==> src/rtl/rf_dbg_pkg.sv <==
// Shared types and constants for the register-file debug dump path.
package rf_dbg_pkg;

    localparam int NREGS = 32;
    localparam int AW    = 5;
    localparam int DW    = 32;
    localparam int CNT_W = 16;

    // Dump engine states.
    typedef enum logic [1:0] {
        IDLE = 2'd0,
        SCAN = 2'd1,
        EMIT = 2'd2,
        DONE = 2'd3
    } state_e;

    // One {index, value} trace beat as seen by the trace sink.
    typedef struct packed {
        logic [AW-1:0] idx;
        logic [DW-1:0] data;
        logic          last;
    } beat_t;

endpackage

==> src/rtl/rf_dump_reader.sv <==
// Debug read-side engine: walks the RF read port over r0..NREGS-1 and streams
// {index, value} beats over valid/ready, optionally skipping zero registers.
// busy stalls the core so the RF is frozen for the whole dump.
module rf_dump_reader #(
    parameter int NREGS = 32,
    parameter int AW    = 5,
    parameter int DW    = 32,
    parameter int CNT_W = 16
) (
    input  logic             clk,
    input  logic             rst,
    input  logic             start,
    input  logic             skip_zero,
    input  logic             abort,
    output logic [AW-1:0]    rf_ra,
    input  logic [DW-1:0]    rf_rd,
    output logic             busy,
    output logic             out_valid,
    input  logic             out_ready,
    output logic [AW-1:0]    out_idx,
    output logic [DW-1:0]    out_data,
    output logic             out_last,
    output logic             done,
    output logic [CNT_W-1:0] dump_count
);

    import rf_dbg_pkg::*;

    localparam logic [AW-1:0] LAST_IDX = AW'(NREGS - 1);

    state_e           state_q, state_d;
    logic [AW-1:0]    idx_q, idx_d;
    logic             skip_q, skip_d;
    logic             valid_q, valid_d;
    logic [AW-1:0]    oidx_q, oidx_d;
    logic [DW-1:0]    odata_q, odata_d;
    logic [CNT_W-1:0] cnt_q, cnt_d;

    // State and beat registers with asynchronous reset.
    always_ff @(posedge clk or posedge rst) begin
        if (rst) begin
            state_q <= IDLE;
            idx_q   <= '0;
            skip_q  <= 1'b0;
            valid_q <= 1'b0;
            oidx_q  <= '0;
            odata_q <= '0;
            cnt_q   <= '0;
        end else begin
            // NOTE: non-blocking assignments so every register samples the pre-edge values.
            state_q <= state_d;
            idx_q   <= idx_d;
            skip_q  <= skip_d;
            valid_q <= valid_d;
            oidx_q  <= oidx_d;
            odata_q <= odata_d;
            cnt_q   <= cnt_d;
        end
    end

    // Next-state, read address and done pulse; abort overrides any non-idle state.
    always_comb begin
        // NOTE: every output of this block gets a default first, so no path infers a latch.
        state_d = state_q;
        idx_d   = idx_q;
        skip_d  = skip_q;
        valid_d = valid_q;
        oidx_d  = oidx_q;
        odata_d = odata_q;
        cnt_d   = cnt_q;
        rf_ra   = '0;
        done    = 1'b0;

        if (state_q != IDLE) begin
            rf_ra = idx_q;
        end

        if (abort && state_q != IDLE) begin
            state_d = IDLE;
            valid_d = 1'b0;
        end else begin
            unique case (state_q)
                IDLE: begin
                    // start and abort together in IDLE: abort wins.
                    if (start && !abort) begin
                        skip_d  = skip_zero;
                        idx_d   = '0;
                        state_d = SCAN;
                    end
                end
                SCAN: begin
                    if (skip_q && rf_rd == '0) begin
                        if (idx_q == LAST_IDX) begin
                            state_d = DONE;
                        end else begin
                            idx_d = idx_q + 1'b1;
                        end
                    end else begin
                        odata_d = rf_rd;
                        oidx_d  = idx_q;
                        valid_d = 1'b1;
                        state_d = EMIT;
                    end
                end
                EMIT: begin
                    if (out_ready) begin
                        valid_d = 1'b0;
                        if (idx_q == LAST_IDX) begin
                            state_d = DONE;
                        end else begin
                            idx_d   = idx_q + 1'b1;
                            state_d = SCAN;
                        end
                    end
                end
                DONE: begin
                    done    = 1'b1;
                    cnt_d   = cnt_q + 1'b1;
                    state_d = IDLE;
                end
                default: state_d = IDLE;
            endcase
        end
    end

    assign busy       = (state_q != IDLE);
    assign out_valid  = valid_q;
    assign out_idx    = oidx_q;
    assign out_data   = odata_q;
    assign out_last   = valid_q && (oidx_q == LAST_IDX);
    assign dump_count = cnt_q;

endmodule

==> config.mk <==
export PLATFORM = asap7
export DESIGN_NAME = rf_dump_reader
export DESIGN_NICKNAME = d
export VERILOG_FILES = /design/src/rtl/rf_dbg_pkg.sv /design/src/rtl/rf_dump_reader.sv
export SDC_FILE = /design/constraint.sdc
export NUM_CORES = 1
export LEC_CHECK = 0
export ABC_AREA = 1
export BUFFER_PORTS_ARGS = -buffer_cell BUFx4_ASAP7_75t_R
export CAP_MARGIN = 40
export CORE_MARGIN = 2.5
export CORE_UTILIZATION = 50
export CORNER = TC
export CTS_CLUSTER_DIAMETER = 25
export DETAILED_ROUTE_END_ITERATION = 8
export PLACE_DENSITY = 0.91
export SLEW_MARGIN = 20
export SYNTH_ARGS = -nofsm -noshare
export SYNTH_HDL_FRONTEND = slang
export SYNTH_SLANG_ARGS = --single-unit
==> constraint.sdc <==
# times in ps, capacitances in fF
create_clock -name clk -period 270 [get_ports clk]
set_input_delay 54 -clock clk [delete_from_list [all_inputs] [get_ports clk]]
set_output_delay 54 -clock clk [all_outputs]
set_load 1 [all_outputs]
==> asap7_excerpts/config.mk <==
# Some lines of asap7/config.mk
# The design's config.mk overrides what is set with ?=.
export DONT_USE_CELLS          = *x1p*_ASAP7* *xp*_ASAP7*
export DONT_USE_CELLS          += SDF* ICG*
export IO_PLACER_H             ?= M4
export IO_PLACER_V             ?= M5
export MIN_ROUTING_LAYER       ?= M2
export MIN_CLK_ROUTING_LAYER   ?= M4
export MAX_ROUTING_LAYER       ?= M7
==> asap7_excerpts/tech.lef <==
# Some lines of asap7/lef/asap7_tech_1x_201209.lef
LAYER M1
  TYPE ROUTING ;
  DIRECTION VERTICAL ;
  PITCH 0.036 ;
  WIDTH 0.018 ;
END M1
LAYER M2
  TYPE ROUTING ;
  DIRECTION HORIZONTAL ;
  WIDTH 0.018 ;
  PITCH 0.045 0.036 ;
END M2
LAYER M3
  TYPE ROUTING ;
  DIRECTION VERTICAL ;
  PITCH 0.036 ;
  WIDTH 0.018 ;
END M3
LAYER M4
  TYPE ROUTING ;
  DIRECTION HORIZONTAL ;
  PITCH 0.048 ;
  WIDTH 0.024 ;
END M4
LAYER M5
  TYPE ROUTING ;
  DIRECTION VERTICAL ;
  PITCH 0.048 ;
  WIDTH 0.024 ;
END M5
LAYER M6
  TYPE ROUTING ;
  DIRECTION HORIZONTAL ;
  PITCH 0.064 ;
  WIDTH 0.032 ;
END M6
LAYER M7
  TYPE ROUTING ;
  DIRECTION VERTICAL ;
  PITCH 0.064 ;
  WIDTH 0.032 ;
  TYPE ROUTING ;
  DIRECTION VERTICAL ;
END M7
# Some lines of asap7/lef/asap7sc7p5t_28_R_1x_220121a.lef
SITE asap7sc7p5t
  CLASS CORE ;
  SIZE 0.054 BY 0.270 ;
END asap7sc7p5t
==> asap7_excerpts/setRC.tcl <==
# Some lines of asap7/setRC.tcl
# Resistance in kohm and capacitance in fF, per um of wire. Final timing uses extracted values instead.
set_layer_rc -layer M2 -resistance 4.62311E-02 -capacitance 1.84542E-01
set_layer_rc -layer M3 -resistance 3.63251E-02 -capacitance 1.53955E-01
set_layer_rc -layer M4 -resistance 2.03083E-02 -capacitance 1.89434E-01
set_layer_rc -layer M5 -resistance 1.93005E-02 -capacitance 1.71593E-01
set_layer_rc -layer M6 -resistance 1.18619E-02 -capacitance 1.76146E-01
set_layer_rc -layer M7 -resistance 1.25311E-02 -capacitance 1.47030E-01
set_wire_rc -signal -resistance 3.23151E-02 -capacitance 1.73323E-01
set_wire_rc -clock -resistance 5.13971E-02 -capacitance 1.44549E-01
==> asap7_excerpts/cells.lib <==
/* Excerpt of the cell library that the flow read, with its values unchanged. It holds, for a
   selection of cell families, the type with the most total area after synthesis of the first run.
   Some cells of the worst setup path after layout of the first run are included. Delay tables are
   given for some arcs of that path, cut to the rows and columns near its slews and loads. Where
   several tables fit an arc's edges, the slowest sets its delay; tables that set no delay on this
   path are left out. Further tables are examples, with their first few index points only. Units and
   nominal conditions, the same in each file, are given once. Everything else is left out. */
/* asap7/lib/NLDM/asap7sc7p5t_INVBUF_RVT_TT_nldm_220122.lib.gz */
library (asap7sc7p5t_INVBUF_RVT_TT_nldm_211120) {
  delay_model : table_lookup;
  capacitive_load_unit (1,ff);
  leakage_power_unit : "1pW";
  time_unit : "1ps";
  voltage_unit : "1V";
  input_threshold_pct_fall : 50;
  input_threshold_pct_rise : 50;
  nom_temperature : 25;
  nom_voltage : 0.7;
  output_threshold_pct_fall : 50;
  output_threshold_pct_rise : 50;
  slew_lower_threshold_pct_fall : 10;
  slew_lower_threshold_pct_rise : 10;
  slew_upper_threshold_pct_fall : 90;
  slew_upper_threshold_pct_rise : 90;
  operating_conditions (PVT_0P7V_25C) {
    process : 1;
    temperature : 25;
    voltage : 0.7;
  }
  lu_table_template (delay_template_7x7_x1) {
    variable_1 : input_net_transition;
    variable_2 : total_output_net_capacitance;
  }
  cell (BUFx6f_ASAP7_75t_R) {
    area : 0.1458;
    pin (Y) {
      direction : output;
      function : "A";
      max_capacitance : 184.32;
      timing () {
        related_pin : "A";
        timing_sense : positive_unate;
        timing_type : combinational;
        cell_rise (delay_template_7x7_x1) {
          index_1 ("20, 40, 80");
          index_2 ("2.88, 5.76");
          values ( \
            "19.7255, 22.1322", \
            "24.7103, 27.1907", \
            "31.5073, 34.1041" \
          );
        }
      }
    }
    pin (A) {
      direction : input;
      capacitance : 1.20287;
      rise_capacitance : 1.20169;
      fall_capacitance : 1.20287;
    }
  }
  cell (INVx1_ASAP7_75t_R) {
    area : 0.04374;
    leakage_power () {
      value : 51.1588;
    }
    pin (Y) {
      direction : output;
      function : "!A";
      max_capacitance : 46.08;
    }
    pin (A) {
      direction : input;
      capacitance : 0.619928;
      rise_capacitance : 0.619928;
      fall_capacitance : 0.619647;
    }
  }
}
/* asap7/lib/NLDM/asap7sc7p5t_OA_RVT_TT_nldm_211120.lib.gz */
library (asap7sc7p5t_OA_RVT_TT_nldm_211120) {
  lu_table_template (delay_template_7x7_x1) {
    variable_1 : input_net_transition;
    variable_2 : total_output_net_capacitance;
  }
  cell (OAI21x1_ASAP7_75t_R) {
    area : 0.11664;
    leakage_power () {
      value : 140.085;
    }
    pin (Y) {
      direction : output;
      function : "(!A1 * !A2) + (!B)";
      max_capacitance : 46.08;
      timing () {
        related_pin : "B";
        timing_sense : negative_unate;
        timing_type : combinational;
        when : "(!A1 * A2)";
        cell_rise (delay_template_7x7_x1) {
          index_1 ("5, 10, 20");
          index_2 ("0.72, 1.44");
          values ( \
            "5.88369, 7.38164", \
            "7.60253, 9.22537", \
            "10.0604, 12.2765" \
          );
        }
      }
    }
    pin (A1) {
      direction : input;
      capacitance : 1.1124;
      rise_capacitance : 1.1124;
      fall_capacitance : 1.09705;
    }
    pin (A2) {
      direction : input;
      capacitance : 0.952497;
      rise_capacitance : 0.952497;
      fall_capacitance : 0.952422;
    }
    pin (B) {
      direction : input;
      capacitance : 1.25069;
      rise_capacitance : 1.24855;
      fall_capacitance : 1.25069;
    }
  }
}
/* asap7/lib/NLDM/asap7sc7p5t_SEQ_RVT_TT_nldm_220123.lib */
library (asap7sc7p5t_SEQ_RVT_TT_nldm_220123) {
  power_lut_template (passive_power_template_7x1) {
    variable_1 : input_transition_time;
  }
  cell (DFFASRHQNx1_ASAP7_75t_R) {
    area : 0.37908;
    leakage_power () {
      value : 288.555;
    }
    pin (QN) {
      direction : output;
      function : "IQN";
      max_capacitance : 46.08;
    }
    pin (CLK) {
      direction : input;
      capacitance : 0.462899;
      rise_capacitance : 0.462899;
      fall_capacitance : 0.461096;
      internal_power () {
        when : "(!D * !RESETN * !SETN * !QN)";
        rise_power (passive_power_template_7x1) {
          index_1 ("5, 10, 20");
          values ( \
            "0.267014, 0.264108, 0.259228" \
          );
        }
      }
    }
    pin (D) {
      direction : input;
      capacitance : 0.561679;
      rise_capacitance : 0.561679;
      fall_capacitance : 0.558755;
    }
    pin (RESETN) {
      direction : input;
      capacitance : 0.73979;
      rise_capacitance : 0.73979;
      fall_capacitance : 0.737324;
    }
    pin (SETN) {
      direction : input;
      capacitance : 1.07945;
      rise_capacitance : 1.07724;
      fall_capacitance : 1.07945;
    }
    ff (IQN,IQNN) {
      clear : "!SETN";
      clocked_on : "CLK";
      next_state : "!D";
      preset : "!RESETN";
    }
  }
}
/* asap7/lib/NLDM/asap7sc7p5t_SIMPLE_RVT_TT_nldm_211120.lib.gz */
library (asap7sc7p5t_SIMPLE_RVT_TT_nldm_211120) {
  lu_table_template (delay_template_7x7_x1) {
    variable_1 : input_net_transition;
    variable_2 : total_output_net_capacitance;
  }
  cell (NAND3x2_ASAP7_75t_R) {
    area : 0.2916;
    pin (Y) {
      direction : output;
      function : "(!A) + (!B) + (!C)";
      max_capacitance : 92.16;
      timing () {
        related_pin : "A";
        timing_sense : negative_unate;
        timing_type : combinational;
        cell_rise (delay_template_7x7_x1) {
          index_1 ("10, 20, 40");
          index_2 ("5.76, 11.52, 23.04");
          values ( \
            "20.9829, 32.7412, 55.7795", \
            "24.4955, 36.3726, 59.4762", \
            "31.6093, 43.3951, 66.7025" \
          );
        }
      }
    }
    pin (A) {
      direction : input;
      capacitance : 2.64384;
      rise_capacitance : 2.63564;
      fall_capacitance : 2.64384;
    }
    pin (B) {
      direction : input;
      capacitance : 2.58437;
      rise_capacitance : 2.58437;
      fall_capacitance : 2.48256;
    }
    pin (C) {
      direction : input;
      capacitance : 2.38467;
      rise_capacitance : 2.38467;
      fall_capacitance : 2.26772;
    }
  }
  cell (NOR2x1_ASAP7_75t_R) {
    area : 0.08748;
    pin (Y) {
      direction : output;
      function : "(!A * !B)";
      max_capacitance : 46.08;
      timing () {
        related_pin : "B";
        timing_sense : negative_unate;
        timing_type : combinational;
        cell_rise (delay_template_7x7_x1) {
          index_1 ("20, 40, 80");
          index_2 ("0.72, 1.44, 2.88, 5.76");
          values ( \
            "12.2779, 15.8252, 21.623, 32.8967", \
            "15.6756, 20.4139, 27.8606, 39.4473", \
            "19.9003, 26.358, 36.3008, 51.8688" \
          );
        }
      }
    }
    pin (A) {
      direction : input;
      capacitance : 1.00136;
      rise_capacitance : 0.963743;
      fall_capacitance : 1.00136;
    }
    pin (B) {
      direction : input;
      capacitance : 1.01718;
      rise_capacitance : 1.01718;
      fall_capacitance : 1.01471;
    }
  }
}
# --- Word-level counts from Yosys, hierarchy flattened ---
# Cells that the tools add are included.
totals:
  ff_bits: 62
  inputBits: 38
  word_cells: 58
op_classes:
  add_sub_neg: 2
  eq_ne: 12
  n_mux: 19
  bitwise: 2
  n_reduce_logical: 16
ops:
  columns: ["operator", "n"]
  rows:
  - ["logical NOT 32 bit", 1]
  - ["2-to-1 mux 5 bit", 5]
  - ["adder 16 x 1 -> 16 bit, second input constant", 1]
  - ["one-hot mux 5 bit (3 select lines)", 1]
  - ["2-to-1 mux 2 bit", 6]
  - ["AND reduction 3 bit", 4]
  - ["== test 5 bit, second input constant", 2]
  - ["!= test 3 bit, second input constant", 3]
  - ["one-hot mux 2 bit (4 select lines)", 1]
  - ["!= test 2 bit, second input constant", 3]
  - ["nonzero test 3 bit", 2]
  - ["adder 5 x 1 -> 5 bit, second input constant", 1]
  - ["2-to-1 mux 1 bit", 5]
  - ["AND reduction 5 bit", 1]
  - ["== test 2 bit, second input constant", 2]
  - ["logical AND 1 bit", 4]
  - ["!= test 4 bit, second input constant", 1]
  - ["== test 2 x 1 -> 1 bit, second input constant", 1]
  - ["logical NOT 2 bit", 1]
  - ["inverter 1 bit", 2]
  - ["one-hot mux 1 bit (2 select lines)", 1]
  - ["AND reduction 2 bit", 1]
  - ["nonzero test 2 bit", 1]
  - ["logical NOT 1 bit", 1]

# --- Logic depth before layout (Yosys ltp) ---
# Gate-level depths: netlist of the first run.
logic_depth:
  depth_word: 5
  depth_mapped: 11
  mapped_depth_nobuf: 9

# --- Worst setup path after synthesis of the first run ---
# OpenSTA, ideal clock, no wires.
synth_path:
  path_kind: "flip-flop to flip-flop"
  start: "register state_q[0]"
  end: "register idx_q[0]"
  setup_time_ps: 21.5
  arrival_time_ps: 259.1
  t_required_ps: 248.5
  setup_slack_ps: -10.6
  stages_incl_launch_ff: 9
  path_buffers: 0
  path_cell_list: "DFFASRHQNx1 -> INVx2 -> NOR2x1 -> NOR2x2 -> INVx3 -> AOI21x1 -> NAND3x2 -> NOR2x1 -> NOR2x1"
synth_via:
  elab_chain_cells: 4
synth_rtl:
  columns: ["element", "line_no", "source"]
  rows:
  - ["from (decl)", "rf_dump_reader.sv:31", "state_e state_q, state_d;"]
  - ["from (signal assigned)", "rf_dump_reader.sv:51", "state_q <= state_d;"]
  - ["branches (longest 4 deep; another with AND reduction 5 bit)", null, null]
  - ["to (signal assigned)", "rf_dump_reader.sv:52", "idx_q <= idx_d;"]
  - ["to (decl)", "rf_dump_reader.sv:32", "logic [AW-1:0] idx_q, idx_d;"]
# Parallel ways; which one is timed is not known.
# A chain may end at the register's enable or synchronous reset.

# --- Worst setup path after layout of the first run ---
layout_path:
  start: "register skip_q"
  end: "register odata_q[14] (netlist: out_data[14])"
layout_via:
  elab_chain_cells: 3
layout_rtl:
  columns: ["element", "line_no", "source"]
  rows:
  - ["from (decl)", "rf_dump_reader.sv:33", "logic skip_q, skip_d;"]
  - ["from (signal assigned)", "rf_dump_reader.sv:53", "skip_q <= skip_d;"]
  - ["logical AND 1 bit", "rf_dump_reader.sv:92", "if (skip_q && rf_rd == '0) begin"]
  - ["inverter 1 bit (no source line)", null, null]
  - ["AND reduction 3 bit (no source line)", null, null]
  - ["to (signal assigned)", "rf_dump_reader.sv:56", "odata_q <= odata_d;"]
  - ["to (decl)", "rf_dump_reader.sv:36", "logic [DW-1:0] odata_q, odata_d;"]
# No other way between the ends.

# --- Use of the excerpt's cells after synthesis of the first run ---
synth_cells_by_type:
  columns: ["cell_type", "n", "area_um2"]
  rows:
  - ["DFFASRHQNx1", 62, 23.503]
  - ["OAI21x1", 41, 4.782]
  - ["INVx1", 100, 4.374]
  - ["NOR2x1", 43, 3.762]
  - ["NAND3x2", 2, 0.583]
  - ["types not in the excerpt (19)", 138, 16.315]
  - ["all cells", 386, 53.319]

# --- Slew, load and delay along the final worst setup path of the first run ---
# With extracted wires. A load is pins plus wire; the timer also models wire resistance, so a delay can differ from the table's value at that load.
layout_launch:
  path_kind: "flip-flop to flip-flop"
  launch_clk_at_ps: 63.1
layout_path_arcs:
  columns: ["cell_type", "pins", "edges", "input_wire_delay_ps", "in_slew_ps", "fanout", "load_cap_fF", "cell_delay_ps"]
  rows:
  - ["DFFASRHQNx1", "CLK->QN", "rise->fall", 0.0, 33.8, 2, 1.91, 70.1]
  - ["NOR2x1", "B->Y", "fall->rise", 0.2, 31.8, 1, 2.07, 21.5]
  - ["NAND2x2", "B->Y", "rise->fall", 0.2, 27.6, 2, 3.20, 15.1]
  - ["NOR2x2", "B->Y", "fall->rise", 0.4, 18.1, 1, 2.64, 14.7]
  - ["NAND2x2", "B->Y", "rise->fall", 0.4, 18.3, 1, 2.49, 11.9]
  - ["NOR2x2", "B->Y", "fall->rise", 0.3, 13.9, 1, 2.12, 12.3]
  - ["NAND2x2", "B->Y", "rise->fall", 0.2, 15.2, 3, 6.40, 17.1]
  - ["NAND3x2", "A->Y", "fall->rise", 0.6, 25.7, 5, 6.52, 27.9]
  - ["BUFx6f", "A->Y", "rise->rise", 0.4, 44.8, 2, 5.42, 27.5]
  - ["BUFx16f", "A->Y", "rise->rise", 0.6, 13.8, 9, 18.99, 23.7]
  - ["NAND2x2", "A->Y", "rise->fall", 2.6, 20.4, 1, 1.29, 10.3]
  - ["OAI21x1", "B->Y", "fall->rise", 0.1, 13.0, 1, 0.75, 8.4]
layout_path_end:
  arrival_time_ps: 329.5
  t_required_ps: 315.2
  setup_slack_ps: -14.3

==> impl_metrics.env, run 1 <==
export IMPL_final_hold_viol_count=0
export IMPL_slew_limit_headroom=0.723
export IMPL_drt_drc_violations_left=0
export IMPL_violations="negative setup slack"
export IMPL_hold_path_class="primary input to async pin"
export IMPL_antenna_cells=0
export IMPL_core_rowCount=37
export IMPL_irDropWorstVdd_mv=9.93
export IMPL_synthFlopType="DFFASRHQNx1"
export IMPL_max_freq_ghz=3.52
export IMPL_ioPinCount=100
export IMPL_status="complete, but fails checks"
export IMPL_grt_max_degree=28
export IMPL_rsz0062_at_grt="yes"
export IMPL_drtPass1Iterations=4
export IMPL_grt_pass1_wl_um=1910
export IMPL_async_flop_share=1.00
export IMPL_final_setup_worst_slack_ps=-14.3
export IMPL_gp_congestion=0.548
export IMPL_cts_sink_count=62
export IMPL_cts_buffers=9
export IMPL_dieArea_sq_um=235
export IMPL_worstMarginPinSlew_ps=88.8
export IMPL_setup_tns_ps=-386
export IMPL_port_buffers=99
export IMPL_cts_buffer_depth=2
export IMPL_grt_usage=0.0648
export IMPL_r2r_start="skip_q"
export IMPL_finalCriticalPeriod_ps=284
export IMPL_drv_slew=0
export IMPL_reg2reg_to="out_data[14]"
export IMPL_cts_hold_buf=0
export IMPL_critPathCaptureType="flip-flop"
export IMPL_die_y_um=15.3
export IMPL_coreArea_sq_um=102
export IMPL_wl_um=1310
export IMPL_layout_drive_gt1_share=0.417
export IMPL_area_delta_synth_final_pct=44.1
export IMPL_hold_slack_ps=8.09
export IMPL_synth_cell_area_sq_um=53.3
export IMPL_worstPathMaxFanout=9
export IMPL_hpwl_um=973
export IMPL_detail_route_wl_per_cell_um=1.91
export IMPL_ys_types=24
export IMPL_p_per_area_nw_per_um2=18900
export IMPL_drt_initial_drc_count=138
export IMPL_nets=644
export IMPL_seq_area_frac_synth=0.441
export IMPL_die_x_um=15.3
export IMPL_startpoint_type="flip-flop"
export IMPL_clkLatencyLatePin_ps=64
export IMPL_netlist_instances=386
export IMPL_yosys_cell_count_top_type="INVx1"
export IMPL_drv_cap=0
export IMPL_finalSetupViolCount=41
export IMPL_synth_commonest_cells="100 x INVx1, 62 x DFFASRHQNx1, 43 x NOR2x1"
export IMPL_syn_area_per_cell_sq_um=0.138
export IMPL_root_buffer="BUFx2"
export IMPL_overflow=0
export IMPL_yosysWarnings=1
export IMPL_synth_area_top_cells="DFFASRHQNx1 44%, OAI21x1 9.0%, INVx1 8.2%, NAND2x2 8.2%, NOR2x1 7.1%"
export IMPL_initial_core_util=0.520
export IMPL_startpoint="skip_q"
export IMPL_cts_tree="built"
export IMPL_synth_top_area_share=0.441
export IMPL_arrival_ps=329
export IMPL_viasPerCell=5.71
export IMPL_grt_pass1_vias=3772
export IMPL_min_period_over_period=1.05
export IMPL_cp_required_ps=315
export IMPL_htree_levels=3
export IMPL_setup_worst_path_class="flip-flop to flip-flop"
export IMPL_synth_seq_cells=62
export IMPL_rr_worst_depth=11
export IMPL_p_leak_nw=66.7
export IMPL_drtAntennaViolNets=0
export IMPL_ff2ff_setup_slack_ps=-14
export IMPL_synth_largest_area_cell="DFFASRHQNx1"
export IMPL_num_vias=3910
export IMPL_clk_pin_slew_ps=36
export IMPL_clock_skew_final_ps=5.22
## cell type report
type / count / area (sq um)
inverter: 103 / 4.67
tap: 74 / 2.16
timing repair buffer: 155 / 17.6
multi-input combinational: 213 / 24.8
fill: 455 / 25.7
sequential: 62 / 23.5
clock inverter: 5 / 0.394
tie: 62 / 2.71
clock buffer: 11 / 1.01
## layer usage
layer | wire [um] | global-route usage | vias to the layer above
M1 | - | - | 1508
M2 | 415 | 0.126 | 2075
M3 | 639 | 0.127 | 264
M4 | 169 | 0.0377 | 63
M5 | 81 | 0.0278 | 0
M6 | 0 | 0 | 0
M7 | 0 | 0 | -
## per-stage QoR
stage / utilization / instances / worst slack (ps) / total power, mW / cell area, sq um
after global placement: 0.682 / 641 / -12.3 / 1.16 / 69.9
after detailed placement: 0.682 / 641 / -20.6 / 1.17 / 69.9
after global routing: 0.750 / 685 / -27.1 / 1.51 / 76.8
after CTS: 0.721 / 670 / -14.1 / 1.41 / 73.9
after floorplan: - / 447 / -7.16 / 0.922 / 56.0
final: 0.750 / 685 / -14.3 / 1.45 / 76.8
## cells in the final DEF (no fill, tap or decap), drive strengths merged
cell type / instances
BUF: 166
AND5: 1
AND2: 10
INV: 108
NAND3: 4
AND3: 8
OR3: 3
AO21: 7
NAND2: 60
TIEHI: 62
DFFASRHQN: 62
NOR2: 52
AO22: 1
AOI21: 9
XOR2: 11
OAI21: 41
OA21: 6
## how the worst max path moves through the flow
stage / endpoint / slack (ps)
6_report: out_data[14] / -14
2_1_floorplan: idx_q[0] / -7
3_3_place_gp: out_data[17] / -12
3_5_place_dp: out_data[23] / -21
5_1_grt: rf_ra[3] / -27
4_1_cts: rf_ra[3] / -14
## state kept, by name, summed over array words and instances (netlist names)
register    flops
out_valid       1
out_data       32
dump_count     16
idx_q           5
state_q         2
out_idx         5
skip_q          1
## what timing repair did
item | in CTS | in global routing
pin swaps | 10 | 24
gates resized for setup | 33 | 20
setup buffers | 10 | 11
cloned | 4 | 5
endpoints found under the setup margin | 31 | 52
## critical path, cell delays in order (launching register included)
cell and delay, ps:
DFFASRHQNx1 70, NOR2x1 21, NAND2x2 15, NOR2x2 15, NAND2x2 12, NOR2x2 12
NAND2x2 17, NAND3x2 28, BUFx6f 27, BUFx16f 24, NAND2x2 10, OAI21x1 8
## cell families (layout without fill, tap and decap cells)
kind of cell,Yosys count,in the layout,share of synthesized area
AOI/OAI and AO/OA,64,64,0.135
xor gates and xnor gates,11,11,0.0331
buffers and inverters,111,274,0.113
DFF,62,62,0.441
other,1,62,0.000820
and+or+nand+nor,137,138,0.277
## power by group
part / leakage, nW / switching, mW / internal [mW]
combinational: 54.7 / 0.422 / 0.428
clock: 1.53 / 0.106 / 0.0660
sequential: 10.5 / 0.0458 / 0.381
total: 66.7 / 0.574 / 0.875
Note: power is estimated with default switching activity, not from simulation.
==> inputs of run 2 (changes only) <==
Settings changed: CTS_BUF_LIST from default to BUFx8_ASAP7_75t_R BUFx16f_ASAP7_75t_R.
==> impl_metrics.env, run 2 (synthesis results as in run 1) <==
export IMPL_power_switching_mw=0.554
export IMPL_cts_tree="built"
export IMPL_die_x_um=15.3
export IMPL_initial_core_util=0.520
export IMPL_dieArea_sq_um=235
export IMPL_wl_m3_um=594
export IMPL_ioPinCount=100
export IMPL_fin_cells=671
export IMPL_power_frac_comb=0.534
export IMPL_irDropWorstVdd_mv=9.83
export IMPL_clock_skew_final_ps=2.68
export IMPL_overflow=0
export IMPL_detail_route_wl_per_cell_um=1.85
export IMPL_power_frac_clock=0.174
export IMPL_max_freq_ghz=3.66
export IMPL_power_internal_mw=0.917
export IMPL_core_rowCount=37
export IMPL_wl_um=1240
export IMPL_violations="negative setup slack"
export IMPL_startpoint_type="flip-flop"
export IMPL_cts_sink_count=62
export IMPL_drt_initial_drc_count=129
export IMPL_setup_worst_path_class="flip-flop to primary output"
export IMPL_hpwl_um=973
export IMPL_m2_length_um=403
export IMPL_finalCriticalPeriod_ps=274
export IMPL_antenna_cells=0
export IMPL_critPathCaptureType="primary output"
export IMPL_slew_limit_headroom=0.720
export IMPL_grt_max_degree=28
export IMPL_arrival_ps=220
export IMPL_final_hold_viol_count=0
export IMPL_fin_util=0.731
export IMPL_dpl_cell_count=641
export IMPL_clk_pin_slew_ps=15
export IMPL_mostFrequentLayoutCells="97 x INVx1, 92 x BUFx4, 62 x DFFASRHQNx1, 62 x TIEHIx1, 42 x NOR2x1"
export IMPL_grt_pass1_wl_um=1910
export IMPL_grt_usage=0.0643
export IMPL_area_delta_synth_final_pct=40.5
export IMPL_drv_cap=0
export IMPL_largest_reg_flops=32
export IMPL_rsz0062_at_grt="yes"
export IMPL_seq_area_sq_um=23.5
export IMPL_viasPerCell=5.75
export IMPL_worstPathMaxFanout=7
export IMPL_hold_path_class="primary input to async pin"
export IMPL_drtAntennaViolNets=0
export IMPL_drv_slew=0
export IMPL_finalSetupViolCount=7
export IMPL_gp_congestion=0.548
export IMPL_power_mw=1.47
export IMPL_p_leak_nw=62.8
export IMPL_p_sw_frac=0.377
export IMPL_fillCellCount=472
export IMPL_nets=630
export IMPL_num_vias=3861
export IMPL_layout_drive_gt1_share=0.392
export IMPL_cts_buffers=9
export IMPL_multi_input_area_sq_um=24.1
export IMPL_grt_pass1_vias=3784
export IMPL_hold_slack_ps=25.7
export IMPL_coreArea_sq_um=102
export IMPL_port_buffers=99
export IMPL_root_buffer="BUFx8"
export IMPL_status="complete, but fails checks"
export IMPL_final_setup_worst_slack_ps=-3.59
export IMPL_die_y_um=15.3
export IMPL_worstMarginPinSlew_ps=89.7
export IMPL_dr_wl_m4_um=162
export IMPL_drtPass1Iterations=3
export IMPL_htree_levels=3
export IMPL_final_common_cell="INVx1"
export IMPL_p_per_area_nw_per_um2=19600
export IMPL_min_period_over_period=1.01
export IMPL_setup_tns_ps=-17.9
export IMPL_drt_drc_violations_left=0
export IMPL_clkLatencyLatePin_ps=52
export IMPL_power_frac_seq=0.292
export IMPL_cp_required_ps=216
export IMPL_cts_buffer_depth=2
## run 2: cell count changes in the layout (fill, tap and decap cells not counted), sizes merged
cell,delta
BUF,-13
NAND3,-1
## run 2: what timing repair did
item / 4_1_cts / 5_1_grt
pin swaps: 7 / 12
hold buffers: 0 / 0
setup buffers: 8 / 4
gates cloned: 1 / 2
gates resized for setup: 21 / 8
endpoints found under the setup margin: 19 / 40
## run 2: path summary, 6_finish.rpt
path	startpoint	endpoint	slack (ps)	cells after the start
setup / recovery	state_q[0]	rf_ra[3]	-4	4
min in group clk	rf_rd[24]	out_data[24]	28	3
max in group asynchronous	rst	dump_count[1]	164	3
hold reg to reg	idx_q[3]	out_idx[3]	54	1
hold / removal	rst	dump_count[3]	26	2
setup reg to reg	skip_q	out_data[30]	-0.3	10
## run 2: power groups by stage
stage | Combinational [mW] | Clock, mW | Sequential (mW)
floorplan | 0.488 | 0 | 0.434
global placement | 0.721 | 0 | 0.435
detailed placement | 0.734 | 0 | 0.437
CTS | 0.784 | 0.257 | 0.431
global route | 0.831 | 0.266 | 0.436
finish | 0.786 | 0.255 | 0.430
## run 2: worst max-delay path, stage by stage (launching register included)
cell and delay [ps]:
DFFASRHQNx1 82, NAND2x2 23, BUFx6f 24, AND2x4 21
BUFx6f 15
## run 2: cell type report
class / count / share of cell area
multi-input combinational: 212 / 0.322
sequential: 62 / 0.314
timing repair buffer: 142 / 0.207
inverter: 103 / 0.0615
tie: 62 / 0.0362
tap: 74 / 0.0288
clock buffer: 11 / 0.0257
clock inverter: 5 / 0.00525
## run 2: routing by layer
| layer | GRT usage | share of wire | vias up |
|---|---|---|---|
| M3 | 0.127 | 0.48 | 247 |
| M5 | 0.0275 | 0.064 | 0 |
| M1 | - | - | 1479 |
| M2 | 0.125 | 0.33 | 2066 |
| M7 | 0 | 0 | - |
| M4 | 0.0367 | 0.13 | 69 |
| M6 | 0 | 0 | 0 |
## run 2: through the flow
step / setup slack (ps) / area, sq um
2_1_floorplan: -7.16 / 56.0
3_3_place_gp: -12.3 / 69.9
3_5_place_dp: -20.6 / 69.9
4_1_cts: -3.34 / 74.0
5_1_grt: -12.2 / 74.9
6_report: -3.59 / 74.9
==> inputs of run 3 (changes only) <==
Settings changed: PLACE_DENSITY 0.91 to default, PLACE_DENSITY_LB_ADDON from default to 0.12.
==> impl_metrics.env, run 3 (synthesis results as in run 1) <==
export IMPL_irDropWorstVdd_mv=8.33
export IMPL_worstPathMaxFanout=26
export IMPL_hold_slack_ps=28.2
export IMPL_ioPinCount=100
export IMPL_drv_cap=0
export IMPL_htree_levels=3
export IMPL_cts_sink_count=62
export IMPL_viasPerCell=5.54
export IMPL_core_rowCount=37
export IMPL_dieArea_sq_um=235
export IMPL_min_period_over_period=1.01
export IMPL_p_leak_nw=60.3
export IMPL_hold_path_class="primary input to async pin"
export IMPL_clkLatencyLatePin_ps=52
export IMPL_arrival_ps=305
export IMPL_antenna_cells=0
export IMPL_nets=623
export IMPL_num_vias=3670
export IMPL_startpoint_type="flip-flop"
export IMPL_critPathCaptureType="flip-flop"
export IMPL_fillCellCount=565
export IMPL_max_freq_ghz=3.68
export IMPL_dp_slack_ps=-15.6
export IMPL_setup_tns_ps=-6.90
export IMPL_initial_core_util=0.520
export IMPL_hpwl_um=906
export IMPL_dpl_cell_count=635
export IMPL_worstMarginPinSlew_ps=157
export IMPL_grt_usage=0.0595
export IMPL_cp_required_ps=303
export IMPL_layout_drive_gt1_share=0.379
export IMPL_largest_reg_flops=32
export IMPL_grt_pass1_wl_um=1780
export IMPL_die_x_um=15.3
export IMPL_port_buffers=99
export IMPL_coreArea_sq_um=102
export IMPL_final_common_cell="INVx1"
export IMPL_p_per_area_nw_per_um2=19600
export IMPL_grt_pass1_vias=3609
export IMPL_slew_limit_headroom=0.508
export IMPL_setup_worst_path_class="flip-flop to flip-flop"
export IMPL_cts_buffers=9
export IMPL_area_delta_synth_final_pct=38.4
export IMPL_final_setup_worst_slack_ps=-1.88
export IMPL_final_hold_viol_count=0
export IMPL_root_buffer="BUFx8"
export IMPL_detail_route_wl_per_cell_um=1.71
export IMPL_wl_um=1130
export IMPL_drt_drc_violations_left=0
export IMPL_drt_initial_drc_count=73
export IMPL_die_y_um=15.3
export IMPL_mostFrequentLayoutCells="100 x INVx1, 94 x BUFx4, 62 x DFFASRHQNx1, 62 x TIEHIx1, 42 x NOR2x1"
export IMPL_gp_congestion=0.534
export IMPL_clock_skew_final_ps=2.76
export IMPL_finalSetupViolCount=5
export IMPL_finalCriticalPeriod_ps=272
export IMPL_drv_slew=0
export IMPL_cts_hold_buf=0
export IMPL_rsz0062_at_grt="yes"
export IMPL_violations="negative setup slack"
export IMPL_clk_pin_slew_ps=14
export IMPL_drtAntennaViolNets=0
export IMPL_drtPass1Iterations=3
export IMPL_grt_max_degree=63
export IMPL_status="complete, but fails checks"
export IMPL_overflow=0
export IMPL_power_mw=1.45
export IMPL_fin_cells=663
export IMPL_cts_tree="built"
export IMPL_cts_buffer_depth=2
-- run 3: metrics by stage --
step	cell area, sq um	util
floorplan	56.0	-
global route	73.8	0.720
CTS	72.5	0.707
global placement	69.4	0.677
finish	73.8	0.720
detailed placement	69.4	0.677
-- run 3: cell type report --
| cell class | count | area, sq um | share of cell area |
|---|---|---|---|
| sequential | 62 | 23.5 | 0.318 |
| clock buffer | 11 | 1.92 | 0.0261 |
| tie | 62 | 2.71 | 0.0367 |
| clock inverter | 4 | 0.190 | 0.00257 |
| timing repair buffer | 135 | 14.5 | 0.197 |
| tap | 74 | 2.16 | 0.0292 |
| inverter | 103 | 4.61 | 0.0624 |
| multi-input combinational | 212 | 24.2 | 0.328 |
-- run 3: critical path: stages, from the launching register on --
cell and delay (ps):
DFFASRHQNx1 65, NOR2x1 22, NAND2x2 15, NOR2x2 14, NAND2x2 11, NOR2x2 12, NAND2x2 13, NAND3x2 28
BUFx16f 35, NAND2x1 16, OAI21x1 10
-- run 3: power by group --
group	internal, mW	total [mW]	switching, mW
clock network	0.140	0.236	0.0960
logic	0.387	0.784	0.397
registers	0.384	0.427	0.0424
-- run 3: what timing repair did --
action                                  in CTS  in global routing
pin swaps                                    5                  9
cloned                                       0                  1
gates resized for setup                     13                 12
setup buffers                                7                  6
endpoints found under the setup margin      20                 47
-- run 3: final timing paths --
check | start | end | slack, ps | cells past startpoint
hold / removal | rst | dump_count[15] | 28 | 3
hold reg to reg | idx_q[3] | out_idx[3] | 55 | 1
setup reg to reg | skip_q | out_data[21] | -2 | 10
min in group clk | rf_rd[26] | out_data[26] | 28 | 3
max in group asynchronous | rst | out_data[23] | 184 | 3
setup / recovery | skip_q | out_data[21] | -2 | 10
-- run 3: routing by layer --
layer | wire length (um) | vias to the layer above | track usage
M3 | 521 | 203 | 0.111
M1 | - | 1464 | -
M4 | 121 | 74 | 0.0275
M5 | 88 | 0 | 0.0334
M2 | 399 | 1929 | 0.121
M6 | 0 | 0 | 0
M7 | 0 | - | 0
